Note: the PDK is modified. The flow below ran on IHP SG13G2 with a modified .lib file, in which the cells' delays, pin capacitances and power were randomly rescaled. The results are therefore not those of the original IHP SG13G2. The other PDK files (.lef, .gds, wire RC) are unchanged.

$ cat src/rtl/seq_restoring_divider_pkg.sv
`default_nettype none
// ============================================================================
// Module   : seq_restoring_divider_pkg
// Brief    : Shared width default, state encoding and counter sizing.
// Revision : 1.0
// ============================================================================
package seq_restoring_divider_pkg;

  localparam int DEFAULT_WIDTH = 8;

  typedef enum logic [1:0] {
    ST_IDLE = 2'd0,
    ST_RUN  = 2'd1,
    ST_DONE = 2'd2
  } state_t;

  // Must hold the value 2*w itself, not just 2*w-1.
  function automatic int cnt_width(input int w);
    return $clog2(2 * w) + 1;
  endfunction

  localparam int DEFAULT_CNT_W = cnt_width(DEFAULT_WIDTH);

endpackage
`default_nettype wire

$ cat src/rtl/seq_restoring_divider_div_step.sv
`default_nettype none
// ============================================================================
// Module   : seq_restoring_divider_div_step
// Brief    : One restoring-division step: shift in a dividend bit, trial
//            subtract, keep or restore.
// Revision : 1.0
// ============================================================================
module seq_restoring_divider_div_step
  import seq_restoring_divider_pkg::*;
#(
  parameter int WIDTH = DEFAULT_WIDTH
) (
  input  logic [WIDTH-1:0] i_r,
  input  logic             i_q_msb,
  input  logic [WIDTH-1:0] i_d,
  output logic [WIDTH-1:0] o_r,
  output logic             o_q_bit
);

  logic [WIDTH:0] w_s;
  logic [WIDTH:0] w_t;

  // A borrow out of the trial subtraction shows up as T[WIDTH]; when it is
  // clear the difference is < D, so it always fits back into WIDTH bits.
  always_comb begin
    w_s     = {i_r, i_q_msb};
    w_t     = w_s - {1'b0, i_d};
    o_q_bit = ~w_t[WIDTH];
    o_r     = o_q_bit ? w_t[WIDTH-1:0] : w_s[WIDTH-1:0];
  end

endmodule
`default_nettype wire

$ cat src/rtl/seq_restoring_divider.sv
`default_nettype none
// ============================================================================
// Module   : seq_restoring_divider
// Brief    : Iterative unsigned restoring divider, 2*WIDTH / WIDTH, one
//            quotient bit per clock with start/busy/done handshake.
// Revision : 1.0
// ============================================================================
module seq_restoring_divider
  import seq_restoring_divider_pkg::*;
#(
  parameter int WIDTH = DEFAULT_WIDTH
) (
  input  logic               clk,
  input  logic               rst_n,
  input  logic               start,
  input  logic [2*WIDTH-1:0] dividend,
  input  logic [WIDTH-1:0]   divisor,
  output logic               busy,
  output logic               done,
  output logic [2*WIDTH-1:0] quotient,
  output logic [WIDTH-1:0]   remainder,
  output logic               div_by_zero
);

  localparam int CNT_W = cnt_width(WIDTH);

  state_t             r_state;
  // Partial remainder is always < D after a step, so WIDTH bits suffice.
  logic [WIDTH-1:0]   r_r;
  logic [2*WIDTH-1:0] r_q;
  logic [WIDTH-1:0]   r_d;
  logic [CNT_W-1:0]   r_cnt;
  logic               r_dbz;

  logic [WIDTH-1:0]   w_r_next;
  logic               w_q_bit;

  seq_restoring_divider_div_step #(
    .WIDTH (WIDTH)
  ) u_div_step (
    .i_r     (r_r),
    .i_q_msb (r_q[2*WIDTH-1]),
    .i_d     (r_d),
    .o_r     (w_r_next),
    .o_q_bit (w_q_bit)
  );

  always_ff @(posedge clk or negedge rst_n) begin
    if (!rst_n) begin
      r_state     <= ST_IDLE;
      r_r         <= '0;
      r_q         <= '0;
      r_d         <= '0;
      r_cnt       <= '0;
      r_dbz       <= 1'b0;
      busy        <= 1'b0;
      done        <= 1'b0;
      quotient    <= '0;
      remainder   <= '0;
      div_by_zero <= 1'b0;
    end else begin
      done <= 1'b0;
      unique case (r_state)
        ST_IDLE, ST_DONE: begin
          if (start) begin
            r_state <= ST_RUN;
            busy    <= 1'b1;
            r_r     <= '0;
            r_d     <= divisor;
            // A zero divisor preloads the saturated result with no
            // iterations, so it still pays the single completion cycle.
            if (divisor == '0) begin
              r_q   <= '1;
              r_cnt <= '0;
              r_dbz <= 1'b1;
            end else begin
              r_q   <= dividend;
              r_cnt <= CNT_W'(2 * WIDTH);
              r_dbz <= 1'b0;
            end
          end else begin
            r_state <= ST_IDLE;
            busy    <= 1'b0;
          end
        end

        ST_RUN: begin
          if (r_cnt != '0) begin
            r_r   <= w_r_next;
            r_q   <= {r_q[2*WIDTH-2:0], w_q_bit};
            r_cnt <= r_cnt - 1'b1;
          end else begin
            r_state     <= ST_DONE;
            busy        <= 1'b0;
            done        <= 1'b1;
            quotient    <= r_q;
            remainder   <= r_r;
            div_by_zero <= r_dbz;
          end
        end

        default: begin
          r_state <= ST_IDLE;
          busy    <= 1'b0;
        end
      endcase
    end
  end

endmodule
`default_nettype wire

$ cat config.mk
export PLATFORM = ihp-sg13g2
export DESIGN_NAME = seq_restoring_divider
export DESIGN_NICKNAME = d
export VERILOG_FILES = /design/src/rtl/seq_restoring_divider_pkg.sv /design/src/rtl/seq_restoring_divider_div_step.sv /design/src/rtl/seq_restoring_divider.sv
export SDC_FILE = /design/constraint.sdc
export NUM_CORES = 1
export LEC_CHECK = 0
export BUFFER_PORTS_ARGS = -buffer_cell sg13g2_buf_2
export CAP_MARGIN = 20
export CORE_MARGIN = 30
export CORE_UTILIZATION = 40
export DETAILED_ROUTE_END_ITERATION = 10
export LIB_FILES = /design/modified/sg13g2_stdcell_typ_1p20V_25C.lib
export PLACE_DENSITY = 0.68
export SYNTH_ARGS = -nofsm -noshare
export SYNTH_HDL_FRONTEND = slang
export SYNTH_SLANG_ARGS = --single-unit
$ cat constraint.sdc
create_clock -name clk -period 1.5 [get_ports clk]
set_input_delay 0.15 -clock clk [delete_from_list [all_inputs] [get_ports clk]]
set_output_delay 0.15 -clock clk [all_outputs]
set_load 0.02 [all_outputs]
$ cat ihp-sg13g2_excerpts/config.mk
# Excerpt of ihp-sg13g2/config.mk
# A value set with ?= is a default, which the design's own settings replace.
export DONT_USE_CELLS += \
sg13g2_lgcp_1 \
sg13g2_sighold \
sg13g2_slgcp_1 \
sg13g2_dfrbp_2
export IO_PLACER_V ?= Metal2
export IO_PLACER_H ?= Metal3
export CORE_MARGIN ?= 17.5
export PLACE_DENSITY ?= 0.65
export MIN_ROUTING_LAYER    ?= Metal2
export MAX_ROUTING_LAYER    ?= Metal5
$ cat ihp-sg13g2_excerpts/tech.lef
# Excerpt of ihp-sg13g2/lef/sg13g2_tech.lef
LAYER Metal2
  TYPE ROUTING ;
  DIRECTION VERTICAL ;
  PITCH 0.48 ;
  WIDTH 0.20 ;
END Metal2
LAYER Metal3
  TYPE ROUTING ;
  DIRECTION HORIZONTAL ;
  PITCH 0.42 ;
  WIDTH 0.20 ;
END Metal3
LAYER Metal4
  TYPE ROUTING ;
  DIRECTION VERTICAL ;
  PITCH 0.48 ;
  WIDTH 0.20 ;
END Metal4
LAYER Metal5
  TYPE ROUTING ;
  DIRECTION HORIZONTAL ;
  PITCH 0.42 ;
  WIDTH 0.20 ;
END Metal5
# Excerpt of ihp-sg13g2/lef/sg13g2_stdcell.lef
SITE CoreSite
  CLASS CORE ;
  SIZE 0.48 BY 3.78 ;
END CoreSite
$ cat ihp-sg13g2_excerpts/setRC.tcl
# Excerpt of ihp-sg13g2/setRC.tcl
# Resistance in kohm and capacitance in pF, per um of wire. Final timing uses extracted values instead.
set_layer_rc -layer Metal2 -resistance 2.53519E-03 -capacitance 1.69121E-04
set_layer_rc -layer Metal3 -resistance 1.54329E-03 -capacitance 1.82832E-04
set_layer_rc -layer Metal4 -resistance 6.31424E-04 -capacitance 1.66454E-04
set_layer_rc -layer Metal5 -resistance 6.84051E-04 -capacitance 8.57431E-05
set_wire_rc -signal -resistance 2.07259E-03 -capacitance 1.73072E-04
set_wire_rc -clock -resistance 2.48603E-03 -capacitance 1.44812E-04
$ cat ihp-sg13g2_excerpts/modified/cells.lib
/* Modified .lib (not the original IHP SG13G2 values) */
/* An excerpt, not the whole library; the values are the modified ones that the flow read. It holds,
   for a selection of cell families, the type with the most instances after synthesis. Some cells of
   the worst setup path after synthesis are included. Some of that path's arcs have their delay
   table, with only the index points near the path's slews and loads. Where several tables fit an
   arc's edges, the slowest sets its delay; tables that set no delay on this path are left out. The
   other tables are samples, cut to their first index points. Other cells, attributes and tables are
   omitted. */
/* /design/modified/sg13g2_stdcell_typ_1p20V_25C.lib (modified) */
library (sg13g2_stdcell_typ_1p20V_25C) {
  delay_model : table_lookup;
  capacitive_load_unit (1,pf);
  leakage_power_unit : "1pW";
  time_unit : "1ns";
  voltage_unit : "1V";
  nom_voltage : 1.2;
  power_lut_template (POWER_7x7ds1) {
    variable_1 : input_transition_time;
    variable_2 : total_output_net_capacitance;
  }
  lu_table_template (TIMING_DELAY_7x7ds1) {
    variable_1 : input_net_transition;
    variable_2 : total_output_net_capacitance;
  }
  power_lut_template (passive_POWER_7x1ds1) {
    variable_1 : input_transition_time;
  }
  cell (sg13g2_a21oi_1) {
    area : 9.072;
    cell_leakage_power : 113.332;
    pin (Y) {
      direction : "output";
      function : "!((A1*A2)+B1)";
    }
    pin (A1) {
      direction : "input";
      capacitance : 0.00286322;
      rise_capacitance : 0.00283662;
      fall_capacitance : 0.00288982;
    }
    pin (A2) {
      direction : "input";
      capacitance : 0.00289702;
      rise_capacitance : 0.00294103;
      fall_capacitance : 0.002853;
    }
    pin (B1) {
      direction : "input";
      capacitance : 0.00273438;
      rise_capacitance : 0.00280136;
      fall_capacitance : 0.0026674;
    }
  }
  cell (sg13g2_a221oi_1) {
    area : 14.5152;
    pin (Y) {
      direction : "output";
      function : "!((A1*A2)+(B1*B2)+C1)";
      timing () {
        related_pin : "A2";
        timing_sense : negative_unate;
        timing_type : combinational;
        when : "(A1 * !B1 * !B2 * !C1)";
        cell_fall (TIMING_DELAY_7x7ds1) {
          index_1 ("0.0186, 0.0966");
          index_2 ("0.001, 0.0234");
          values ( \
            "0.0375378, 0.105614", \
            "0.0601075, 0.131009" \
          );
        }
      }
    }
    pin (A1) {
      direction : "input";
      capacitance : 0.00281822;
      rise_capacitance : 0.00279419;
      fall_capacitance : 0.00284226;
    }
    pin (A2) {
      direction : "input";
      capacitance : 0.00285235;
      rise_capacitance : 0.00289822;
      fall_capacitance : 0.00280648;
    }
    pin (B1) {
      direction : "input";
      capacitance : 0.0027783;
      rise_capacitance : 0.0027704;
      fall_capacitance : 0.00278621;
    }
    pin (B2) {
      direction : "input";
      capacitance : 0.00286956;
      rise_capacitance : 0.00293099;
      fall_capacitance : 0.00280814;
    }
    pin (C1) {
      direction : "input";
      capacitance : 0.0027131;
      rise_capacitance : 0.0027867;
      fall_capacitance : 0.00263951;
    }
  }
  cell (sg13g2_and2_1) {
    area : 9.072;
    cell_leakage_power : 137.61;
    pin (X) {
      direction : "output";
      function : "(A*B)";
      timing () {
        related_pin : "A";
        timing_sense : positive_unate;
        timing_type : combinational;
        cell_rise (TIMING_DELAY_7x7ds1) {
          index_1 ("0.0186, 0.0966, 0.174");
          index_2 ("0.001, 0.0234, 0.039");
          values ( \
            "0.0742532, 0.151292, 0.200239", \
            "0.110306, 0.188434, 0.237297", \
            "0.133964, 0.213018, 0.262134" \
          );
        }
      }
    }
    pin (A) {
      direction : "input";
      capacitance : 0.00345788;
      rise_capacitance : 0.00346034;
      fall_capacitance : 0.00345541;
    }
    pin (B) {
      direction : "input";
      capacitance : 0.00344912;
      rise_capacitance : 0.00352172;
      fall_capacitance : 0.00337653;
    }
  }
  cell (sg13g2_buf_1) {
    area : 7.2576;
    cell_leakage_power : 94.8726;
    pin (X) {
      direction : "output";
      function : "A";
    }
    pin (A) {
      direction : "input";
      capacitance : 0.00221812;
      rise_capacitance : 0.00224688;
      fall_capacitance : 0.00218937;
    }
  }
  cell (sg13g2_buf_2) {
    area : 9.072;
    pin (X) {
      direction : "output";
      function : "A";
      timing () {
        related_pin : "A";
        timing_sense : positive_unate;
        timing_type : combinational;
        cell_rise (TIMING_DELAY_7x7ds1) {
          index_1 ("0.0186, 0.0966");
          index_2 ("0.001, 0.0468");
          values ( \
            "0.0381264, 0.0858174", \
            "0.0635857, 0.112012" \
          );
        }
      }
    }
    pin (A) {
      direction : "input";
      capacitance : 0.00256687;
      rise_capacitance : 0.00260974;
      fall_capacitance : 0.00252401;
    }
  }
  cell (sg13g2_dfrbpq_1) {
    area : 48.9888;
    cell_leakage_power : 342.046;
    pin (Q) {
      direction : "output";
      function : "IQ";
      timing () {
        related_pin : "CLK";
        timing_sense : non_unate;
        timing_type : rising_edge;
        cell_rise (TIMING_DELAY_7x7ds1) {
          index_1 ("0.0186, 0.0966");
          index_2 ("0.001, 0.0234");
          values ( \
            "0.126613, 0.17946", \
            "0.157045, 0.210359" \
          );
        }
      }
    }
    pin (CLK) {
      direction : "input";
      capacitance : 0.00382216;
      rise_capacitance : 0.0040977;
      fall_capacitance : 0.00350069;
      internal_power () {
        rise_power (passive_POWER_7x1ds1) {
          index_1 ("0.0186, 0.0966");
          values ( \
            "0.0148027, 0.0142851" \
          );
        }
      }
    }
    pin (D) {
      direction : "input";
      capacitance : 0.00195908;
      rise_capacitance : 0.00194515;
      fall_capacitance : 0.00197301;
    }
    pin (RESET_B) {
      direction : "input";
      capacitance : 0.00701959;
      rise_capacitance : 0.00703329;
      fall_capacitance : 0.00700816;
    }
    ff (IQ,IQN) {
      clear : "RESET_B'";
      clocked_on : "CLK";
      next_state : "D";
    }
  }
  cell (sg13g2_inv_1) {
    area : 5.4432;
    cell_leakage_power : 45.9923;
    pin (Y) {
      direction : "output";
      function : "!(A)";
      timing () {
        related_pin : "A";
        timing_sense : negative_unate;
        timing_type : combinational;
        cell_rise (TIMING_DELAY_7x7ds1) {
          index_1 ("0.0186, 0.0966");
          index_2 ("0.001, 0.0234, 0.039");
          values ( \
            "0.024472, 0.101027, 0.152483", \
            "0.0474017, 0.151581, 0.205087" \
          );
        }
      }
    }
    pin (A) {
      direction : "input";
      capacitance : 0.0040431;
      rise_capacitance : 0.00411607;
      fall_capacitance : 0.00397015;
    }
  }
  cell (sg13g2_mux2_1) {
    area : 18.144;
    cell_leakage_power : 226.632;
    pin (X) {
      direction : "output";
      function : "(!S*A0)+(S*A1)";
      timing () {
        related_pin : "A0";
        timing_sense : positive_unate;
        timing_type : combinational;
        cell_rise (TIMING_DELAY_7x7ds1) {
          index_1 ("0.0186, 0.0966, 0.174");
          index_2 ("0.001, 0.0234, 0.039");
          values ( \
            "0.0505456, 0.0957274, 0.124127", \
            "0.0732667, 0.118661, 0.147123", \
            "0.0887282, 0.134694, 0.163247" \
          );
        }
      }
      internal_power () {
        related_pin : "S";
        rise_power (POWER_7x7ds1) {
          index_1 ("0.0186, 0.0966");
          index_2 ("0.001, 0.0234, 0.039");
          values ( \
            "0.00998445, 0.0104031, 0.0104334", \
            "0.00988397, 0.0102814, 0.0103456" \
          );
        }
      }
    }
    pin (A0) {
      direction : "input";
      capacitance : 0.00266933;
      rise_capacitance : 0.00271009;
      fall_capacitance : 0.00262856;
    }
    pin (A1) {
      direction : "input";
      capacitance : 0.00276923;
      rise_capacitance : 0.00280982;
      fall_capacitance : 0.00272863;
    }
    pin (S) {
      direction : "input";
      capacitance : 0.0048483;
      rise_capacitance : 0.00489273;
      fall_capacitance : 0.00480387;
    }
  }
  cell (sg13g2_nand2b_1) {
    area : 9.072;
    cell_leakage_power : 87.4602;
    pin (Y) {
      direction : "output";
      function : "!(!A_N*B)";
      timing () {
        related_pin : "A_N";
        timing_sense : positive_unate;
        timing_type : combinational;
        cell_fall (TIMING_DELAY_7x7ds1) {
          index_1 ("0.0186, 0.0966");
          index_2 ("0.001, 0.0234");
          values ( \
            "0.0576383, 0.145991", \
            "0.0872695, 0.176168" \
          );
        }
      }
    }
    pin (A_N) {
      direction : "input";
      capacitance : 0.00237671;
      rise_capacitance : 0.00240843;
      fall_capacitance : 0.002345;
    }
    pin (B) {
      direction : "input";
      capacitance : 0.00320689;
      rise_capacitance : 0.00333233;
      fall_capacitance : 0.00308146;
    }
  }
  cell (sg13g2_nor2_1) {
    area : 7.2576;
    cell_leakage_power : 42.291;
    pin (Y) {
      direction : "output";
      function : "!(A+B)";
    }
    pin (A) {
      direction : "input";
      capacitance : 0.00337515;
      rise_capacitance : 0.00334352;
      fall_capacitance : 0.00340679;
    }
    pin (B) {
      direction : "input";
      capacitance : 0.00324016;
      rise_capacitance : 0.00332197;
      fall_capacitance : 0.00315833;
    }
  }
  cell (sg13g2_nor2b_2) {
    area : 12.7008;
    pin (Y) {
      direction : "output";
      function : "!(A+!B_N)";
      timing () {
        related_pin : "B_N";
        timing_sense : positive_unate;
        timing_type : combinational;
        cell_rise (TIMING_DELAY_7x7ds1) {
          index_1 ("0.0186, 0.0966, 0.174");
          index_2 ("0.001, 0.0468, 0.078");
          values ( \
            "0.0848419, 0.231101, 0.328082", \
            "0.125911, 0.272297, 0.369587", \
            "0.153176, 0.300419, 0.397671" \
          );
        }
      }
    }
    pin (A) {
      direction : "input";
      capacitance : 0.00629553;
      rise_capacitance : 0.00646906;
      fall_capacitance : 0.00612202;
    }
    pin (B_N) {
      direction : "input";
      capacitance : 0.00297532;
      rise_capacitance : 0.00302477;
      fall_capacitance : 0.00292587;
    }
  }
  cell (sg13g2_o21ai_1) {
    area : 9.072;
    cell_leakage_power : 74.7176;
    pin (Y) {
      direction : "output";
      function : "!((A1+A2)*B1)";
      timing () {
        related_pin : "A2";
        timing_sense : negative_unate;
        timing_type : combinational;
        cell_fall (TIMING_DELAY_7x7ds1) {
          index_1 ("0.0186, 0.0966, 0.174");
          index_2 ("0.001, 0.0234, 0.039");
          values ( \
            "0.0424682, 0.144367, 0.213689", \
            "0.0675708, 0.18224, 0.252458", \
            "0.081293, 0.213464, 0.28701" \
          );
        }
      }
      internal_power () {
        related_pin : "B1";
        rise_power (POWER_7x7ds1) {
          index_1 ("0.0186, 0.0966, 0.174");
          index_2 ("0.001, 0.0234, 0.039");
          values ( \
            "0.00188149, 0.00245205, 0.00244358", \
            "0.0017111, 0.00218983, 0.00223313", \
            "0.00187584, 0.00202912, 0.00218061" \
          );
        }
      }
    }
    pin (A1) {
      direction : "input";
      capacitance : 0.00340527;
      rise_capacitance : 0.00349882;
      fall_capacitance : 0.00331171;
    }
    pin (A2) {
      direction : "input";
      capacitance : 0.00337401;
      rise_capacitance : 0.00356282;
      fall_capacitance : 0.0031852;
    }
    pin (B1) {
      direction : "input";
      capacitance : 0.00324173;
      rise_capacitance : 0.00333262;
      fall_capacitance : 0.00315084;
    }
  }
  cell (sg13g2_or4_1) {
    area : 14.5152;
    cell_leakage_power : 69.501;
    pin (X) {
      direction : "output";
      function : "(A+B+C+D)";
      timing () {
        related_pin : "B";
        timing_sense : positive_unate;
        timing_type : combinational;
        cell_fall (TIMING_DELAY_7x7ds1) {
          index_1 ("0.0186, 0.0966");
          index_2 ("0.001, 0.0234");
          values ( \
            "0.186765, 0.276306", \
            "0.214087, 0.303789" \
          );
        }
      }
    }
    pin (A) {
      direction : "input";
      capacitance : 0.00351948;
      rise_capacitance : 0.00353739;
      fall_capacitance : 0.00350156;
    }
    pin (B) {
      direction : "input";
      capacitance : 0.00339612;
      rise_capacitance : 0.00344386;
      fall_capacitance : 0.0033484;
    }
    pin (C) {
      direction : "input";
      capacitance : 0.00335157;
      rise_capacitance : 0.0034209;
      fall_capacitance : 0.00328225;
    }
    pin (D) {
      direction : "input";
      capacitance : 0.00323991;
      rise_capacitance : 0.00338174;
      fall_capacitance : 0.00309809;
    }
  }
  cell (sg13g2_xnor2_1) {
    area : 14.5152;
    cell_leakage_power : 112.965;
    pin (Y) {
      direction : "output";
      function : "!(A^B)";
      timing () {
        related_pin : "A";
        timing_sense : non_unate;
        timing_type : combinational;
        cell_rise (TIMING_DELAY_7x7ds1) {
          index_1 ("0.0186, 0.0966");
          index_2 ("0.001, 0.0234");
          values ( \
            "0.0451488, 0.154724", \
            "0.0680084, 0.181424" \
          );
        }
      }
    }
    pin (A) {
      direction : "input";
      capacitance : 0.00770185;
      rise_capacitance : 0.00774732;
      fall_capacitance : 0.00765638;
    }
    pin (B) {
      direction : "input";
      capacitance : 0.00697098;
      rise_capacitance : 0.00700017;
      fall_capacitance : 0.0069418;
    }
  }
}
The following results are with the modified .lib, not the original.
## Word-level counts from Yosys, hierarchy flattened

Index checks and enable logic that the tools add are counted.

| storage, ports and cells | value |
|---|---|
| bits in writable memories | 0 |
| register bits | 67 |
| bits of input ports | 27 |
| ROM bits | 0 |
| logic and storage cells | 49 |
| memories kept | 0 |
| latch bits | 0 |

| cells by class | value |
|---|---|
| add/sub/neg operators | 2 |
| reduce and logical (&&, ||, !) cells | 8 |
| bitwise operators | 2 |
| multiply operators | 0 |
| $lt $le $gt $ge | 0 |
| multiplexer cells | 21 |
| div/mod/pow operators | 0 |
| shifts and indexed selects | 0 |
| eq/ne operators | 5 |

Operator list:

| operator | number |
|---|---|
| $mux 16 | 3 |
| $pmux 16 s2 | 1 |
| $mux 8 | 3 |
| $pmux 8 s2 | 1 |
| $mux 5 | 3 |
| $pmux 5 s2 | 1 |
| $sub 9x8->9 | 1 |
| $logic_not 8->1 | 1 |
| $mux 1 | 6 |
| $ne 2x2->1 const B | 3 |
| $reduce_bool 5->1 | 1 |
| $sub 5x1->5 const B | 1 |
| $pmux 2 s2 | 1 |
| $reduce_and 2->1 | 2 |
| $reduce_and 3->1 | 1 |
| $eq 2x1->1 const B | 1 |
| $eq 2x2->1 const B | 1 |
| $logic_not 2->1 | 1 |
| $mux 2 | 1 |
| $not 1->1 | 2 |
| $pmux 1 s2 | 1 |
| $reduce_bool 2->1 | 1 |
| $reduce_or 2->1 | 1 |

## Depth between registers and ports, before layout

| depth | value |
|---|---|
| word-level depth | 4 |
| mapped depth | 10 |

## Cells and area by module

Synthesis repeated with hierarchy kept, for this count alone.

| unflattened totals | value |
|---|---|
| cells, all modules | 312 |
| area, all modules | 5934.2 sq um |

By module, submodules not included:

| module | cells an instance | instances | area each (sq um) |
|---|---|---|---|
| seq_restoring_divider | 233 | 1 | 5117.8 |
| seq_restoring_divider_div_step | 79 | 1 | 816.4 |

## Least setup slack after synthesis

No wires, ideal clock.

| timing path | value |
|---|---|
| kind | reg2reg |
| start | register r_d[0] |
| end | register r_r[6] |
| slack | 0.291 ns |
| required time | 1.404 ns |
| buffers on the path | 2 |
| data arrival time | 1.113 ns |
| stages on the path, launching flop included | 10 |
| cell sequence | dfrbpq_1 nor2b_2 o21ai_1 a221oi_1 buf_2 a221oi_1 nand2b_1 buf_4 or4_1 nand3_1 |

| on the way | value |
|---|---|
| cells in the longest elaborated chain, start to end | 4 |

Ends and longest elaborated chain:

| element | line | text |
|---|---|---|
| start, declared | seq_restoring_divider.sv:31 | `logic [WIDTH-1:0] r_d;` |
| start signal, assigned | seq_restoring_divider.sv:69 | `r_d <= divisor;` |
| $sub 9x8->9 | seq_restoring_divider_div_step.sv:27 | `w_t = w_s - {1'b0, i_d};` |
| $mux 8 | seq_restoring_divider_div_step.sv:29 | `o_r = o_q_bit ? w_t[WIDTH-1:0] : w_s[WIDTH-1:0];` |
| $mux 8 | seq_restoring_divider.sv:88 | `if (r_cnt != '0) begin` |
| $pmux 8 s2 | seq_restoring_divider.sv:63 | `unique case (r_state)` |
| end signal, assigned | seq_restoring_divider.sv:89 | `r_r <= w_r_next;` |
| end, declared | seq_restoring_divider.sv:29 | `logic [WIDTH-1:0] r_r;` |

No other way between the ends. The select of a mux whose other input is x is not followed.
A chain may end at the register's enable or synchronous reset.

## Worst setup path after layout

| timing path | value |
|---|---|
| start | register r_r[3] |
| end | register r_r[0] |

| on the way | value |
|---|---|
| cells in the longest elaborated chain, start to end | 4 |

Ends and longest elaborated chain:

| element | line |
|---|---|
| $sub 9x8->9 | seq_restoring_divider_div_step.sv:27 |
| $mux 8 | seq_restoring_divider_div_step.sv:29 |
| $mux 8 | seq_restoring_divider.sv:88 |
| $pmux 8 s2 | seq_restoring_divider.sv:63 |

No other way between the ends. The select of a mux whose other input is x is not followed.

## The excerpt's cells in the synthesized netlist

Instances and area:

| library cell | number | area (sq um) |
|---|---|---|
| dfrbpq_1 | 66 | 3233.3 |
| o21ai_1 | 38 | 344.7 |
| mux2_1 | 29 | 526.2 |
| nor2_1 | 26 | 188.7 |
| a21oi_1 | 23 | 208.7 |
| nand2b_1 | 23 | 208.7 |
| inv_1 | 14 | 76.2 |
| buf_1 | 9 | 65.3 |
| a221oi_1 | 8 | 116.1 |
| xnor2_1 | 5 | 72.6 |
| and2_1 | 5 | 45.4 |
| buf_2 | 3 | 27.2 |
| or4_1 | 2 | 29.0 |
| nor2b_2 | 2 | 25.4 |
| types not in the excerpt (24) | 93 | 999.4 |
| total | 346 | 6166.8 |

## Worst setup path after synthesis, arc by arc

No wires, ideal clock.

| launch | value |
|---|---|
| kind | reg2reg |
| clock arrival at the launching flip-flop | 0.0000 ns |

Arc by arc:

| library cell | timing arc | edge in and out | slew at the input (ns) | output load (pF) | arc delay (ns) |
|---|---|---|---|---|---|
| dfrbpq_1 | CLK -> Q | rise -> rise | 0.0000 | 0.0081 | 0.1361 |
| nor2b_2 | B_N -> Y | rise -> rise | 0.0360 | 0.0322 | 0.1936 |
| o21ai_1 | A2 -> Y | rise -> fall | 0.1629 | 0.0144 | 0.1571 |
| a221oi_1 | B1 -> Y | fall -> rise | 0.1157 | 0.0026 | 0.0963 |
| buf_2 | A -> X | rise -> rise | 0.0706 | 0.0247 | 0.0800 |
| a221oi_1 | A2 -> Y | rise -> fall | 0.0424 | 0.0085 | 0.0674 |
| nand2b_1 | A_N -> Y | fall -> fall | 0.0683 | 0.0035 | 0.0863 |
| buf_4 | A -> X | fall -> fall | 0.0357 | 0.0354 | 0.0643 |
| or4_1 | B -> X | fall -> fall | 0.0284 | 0.0030 | 0.1983 |
| nand3_1 | A -> Y | fall -> rise | 0.0435 | 0.0020 | 0.0332 |

| at the end point | value |
|---|---|
| data arrival time | 1.1126 ns |
| required time | 1.4037 ns |
| slack | 0.2910 ns |

The following results are with the modified .lib, not the original.
==> impl_metrics.yaml <==
outcome:
  status: "finished with violations"
  violations: "fanout limit"
timing:
  drv_fanout: 1
  period_share_pct: 91.89
  slew_headroom_pct: 88.25
  drv_slew: 0
  timing.setup.tns_ns: 0
  fmax_mhz: 725.5
  report.final.hold_viol_count: 0
  worst_pin_slew_ns: 0.2946
  min_period_ns: 1.378
  clock_skew_ns: 0.002533
  setup_violations: 0
  rsz0062_at_grt: "no"
floorplanning:
  io_pins: 54
  initial_utilization_pct: 41.17
  tapCellCount: 0
  num_rows: 32
  core_area_mm2: 0.01498
  die_w_um: 184.2
  die_area_mm2: 0.03392
  die_h_um: 184.2
synth:
  post-synth-top-area-fraction_pct: 52.43
  syn_inst: 346
  synth-main-ff-cell: "dfrbpq_1"
  yosys_warnings: 1
  synth.most_common_cell: "dfrbpq_1"
  synth_common_cells: "66 x dfrbpq_1, 38 x o21ai_1, 29 x mux2_1, 26 x nor2_1"
  yosys.area.top_type: "dfrbpq_1"
  avgSynthCellArea_um2: 17.82
  synth.distinct_cells: 38
  syn_nets: 373
  synth-seq-area-share_pct: 52.43
  synth_area_leaders: "dfrbpq_1 52%, mux2_1 8.5%, o21ai_1 5.6%"
  syn_area_mm2: 0.006167
  ys_ff_latch: 66
place:
  routabilityCongestion: 0.5047
  dp.cells: 428
  placed_area_mm2: 0.006811
  portBuffers: 53
  dp_hpwl_um: 9567
global_route:
  antenna_found_initial: 0
  grt_max_degree: 17
  grt_use_total_pct: 5.015
  grt-ovfl-total: 0
  grt_pass1_vias: 2998
  grt_pass1_wl_um: 19400
worst_setup_path:
  cp.arrival_ns: 1.48
  start_kind: "flip-flop"
  path_class: "reg -> reg"
  path_buf_inv: 3
  cp_slowest_stage_delay_ns: 0.20
  critPathTopFamily: "simple AND/OR/NAND/NOR gates"
  worstSetupEndpointType: "flip-flop"
  crit_chain: "buf_1 -> nand2b_1 -> nor3_1 -> nor4_1 -> nand3_1 -> nand4_1 -> buf_1 -> buf_2 -> o21ai_1 -> nand4_1"
  required_ns: 1.60
  worst_path_max_delay_cell: "nor3_1"
  path_max_fanout: 8
clock_network:
  cts_root_buf: "buf_4"
  clock_latency_ns: 0.21
  cts_made_buffers: 17
  cts_buffer_depth: 2
  tritoncts: "built"
  cts.htree.levels: 4
  clock-sinks: 66
  path_clk_slew_ns: 0.02
pwr:
  vdd_drop_max_mv: 23.67
  fin_total_pwr_uw: 10360
  p_leak_uw: 0.4737
  p_per_area_mw_per_mm2: 1412
routing:
  drt_iter0_markers: 140
  via_count: 2895
  ant_nets: 0
  drc_errors: 0
  wl_metal2_um: 6736
  wl_metal3_um: 5263
  drt_first_pass_iters: 4
  wl_metal4_um: 422
  wl_per_cell_um: 26.66
  vias_per_cell: 6.212
  wl_um: 12420
cells_and_area:
  antenna_cells: 0
  area_growth_pct: 18.89
  nets: 481
  fin_cells: 466
  drive_gt1_share_pct: 19.53
  stdcell_area_mm2: 0.007332
  final_core_util_pct: 48.95
run:
  maxCapViolations: 0
min_path:
  min_path_type: "in -> reg"
-- layer usage --
| layer | vias to the layer above | GRT usage (%) | share of wire (%) |
|---|---|---|---|
| Metal1 | 1513 | - | - |
| Metal2 | 1300 | 12.63 | 54 |
| Metal3 | 82 | 7.934 | 42 |
| Metal4 | 0 | 0 | 3.4 |
| Metal5 | - | 0 | 0 |
-- final timing paths --
kind | startpoint | endpoint | slack, ns | cells past startpoint
max | r_r[3] | r_r[0] | 0.12 | 10
min reg2reg | remainder[5] | remainder[5] | 0.23 | 1
min | divisor[6] | r_d[6] | 0.07 | 2
max reg2reg | r_r[3] | r_r[0] | 0.12 | 10
min in group asynchronous | rst_n | quotient[13] | 0.12 | 1
max in group asynchronous | rst_n | r_q[7] | 1.02 | 3
-- cells in the final DEF (no fill, tap or decap), types with 16 or more instances in the layout --
master    Yosys  layout
buf_8         2      16
mux2_1       29      29
a21oi_1      23      23
inv_1        14      28
o21ai_1      38      38
nand2_1      19      19
buf_2         3      61
nand2b_1     23      23
buf_1         9      45
nor2_1       26      26
dfrbpq_1     66      66
-- state kept, by name, summed over array words and instances (netlist names) --
| name | count |
|---|---|
| r_dbz | 1 |
| r_q | 16 |
| remainder | 8 |
| div_by_zero | 1 |
| r_d | 8 |
| quotient | 16 |
| done | 1 |
| r_r | 8 |
| r_cnt | 5 |
| r_state | 2 |
-- stage by stage --
stage	hold slack [ns]	worst slack, ns
floorplan	0.2247	0.2910
global placement	0.2294	0.1666
detailed placement	0.2301	0.03457
CTS	0.06241	0.02993
global route	0.05892	0.01075
finish	0.07279	0.1217
-- layout make-up --
type | instances | area [um2]
Clock buffer | 17 | 391.9
Multi-Input combinational cell | 248 | 2667
Timing Repair Buffer | 106 | 880.0
Inverter | 15 | 83.46
Fill cell | 879 | 7648
Sequential cell | 66 | 3233
Clock inverter | 14 | 76.20
-- timing repair --
item | CTS | global route
hold buffers | 0 | 0
gates resized for setup | 0 | 0
setup endpoints to repair | 0 | 7
setup buffers | 0 | 7
-- kinds of logic (layout without fill, tap and decap cells) --
| kind of cell | Yosys count | in the layout | share of synthesized area [%] |
|---|---|---|---|
| muxes | 30 | 30 | 8.856 |
| buffers and inverters | 32 | 152 | 4.325 |
| xor gates and xnor gates | 7 | 7 | 1.648 |
| DFF | 66 | 66 | 52.43 |
| and+or+nand+nor | 129 | 129 | 19.42 |
| AOI/OAI and AO/OA | 82 | 82 | 13.32 |
-- power breakdown --
group,total (uW),switching (uW),internal (uW)
Sequential,5240,433,4810
Combinational,3810,2090,1720
Clock,1310,616,693
Total,10400,3140,7220
Note: power is estimated with default switching activity, not from simulation.
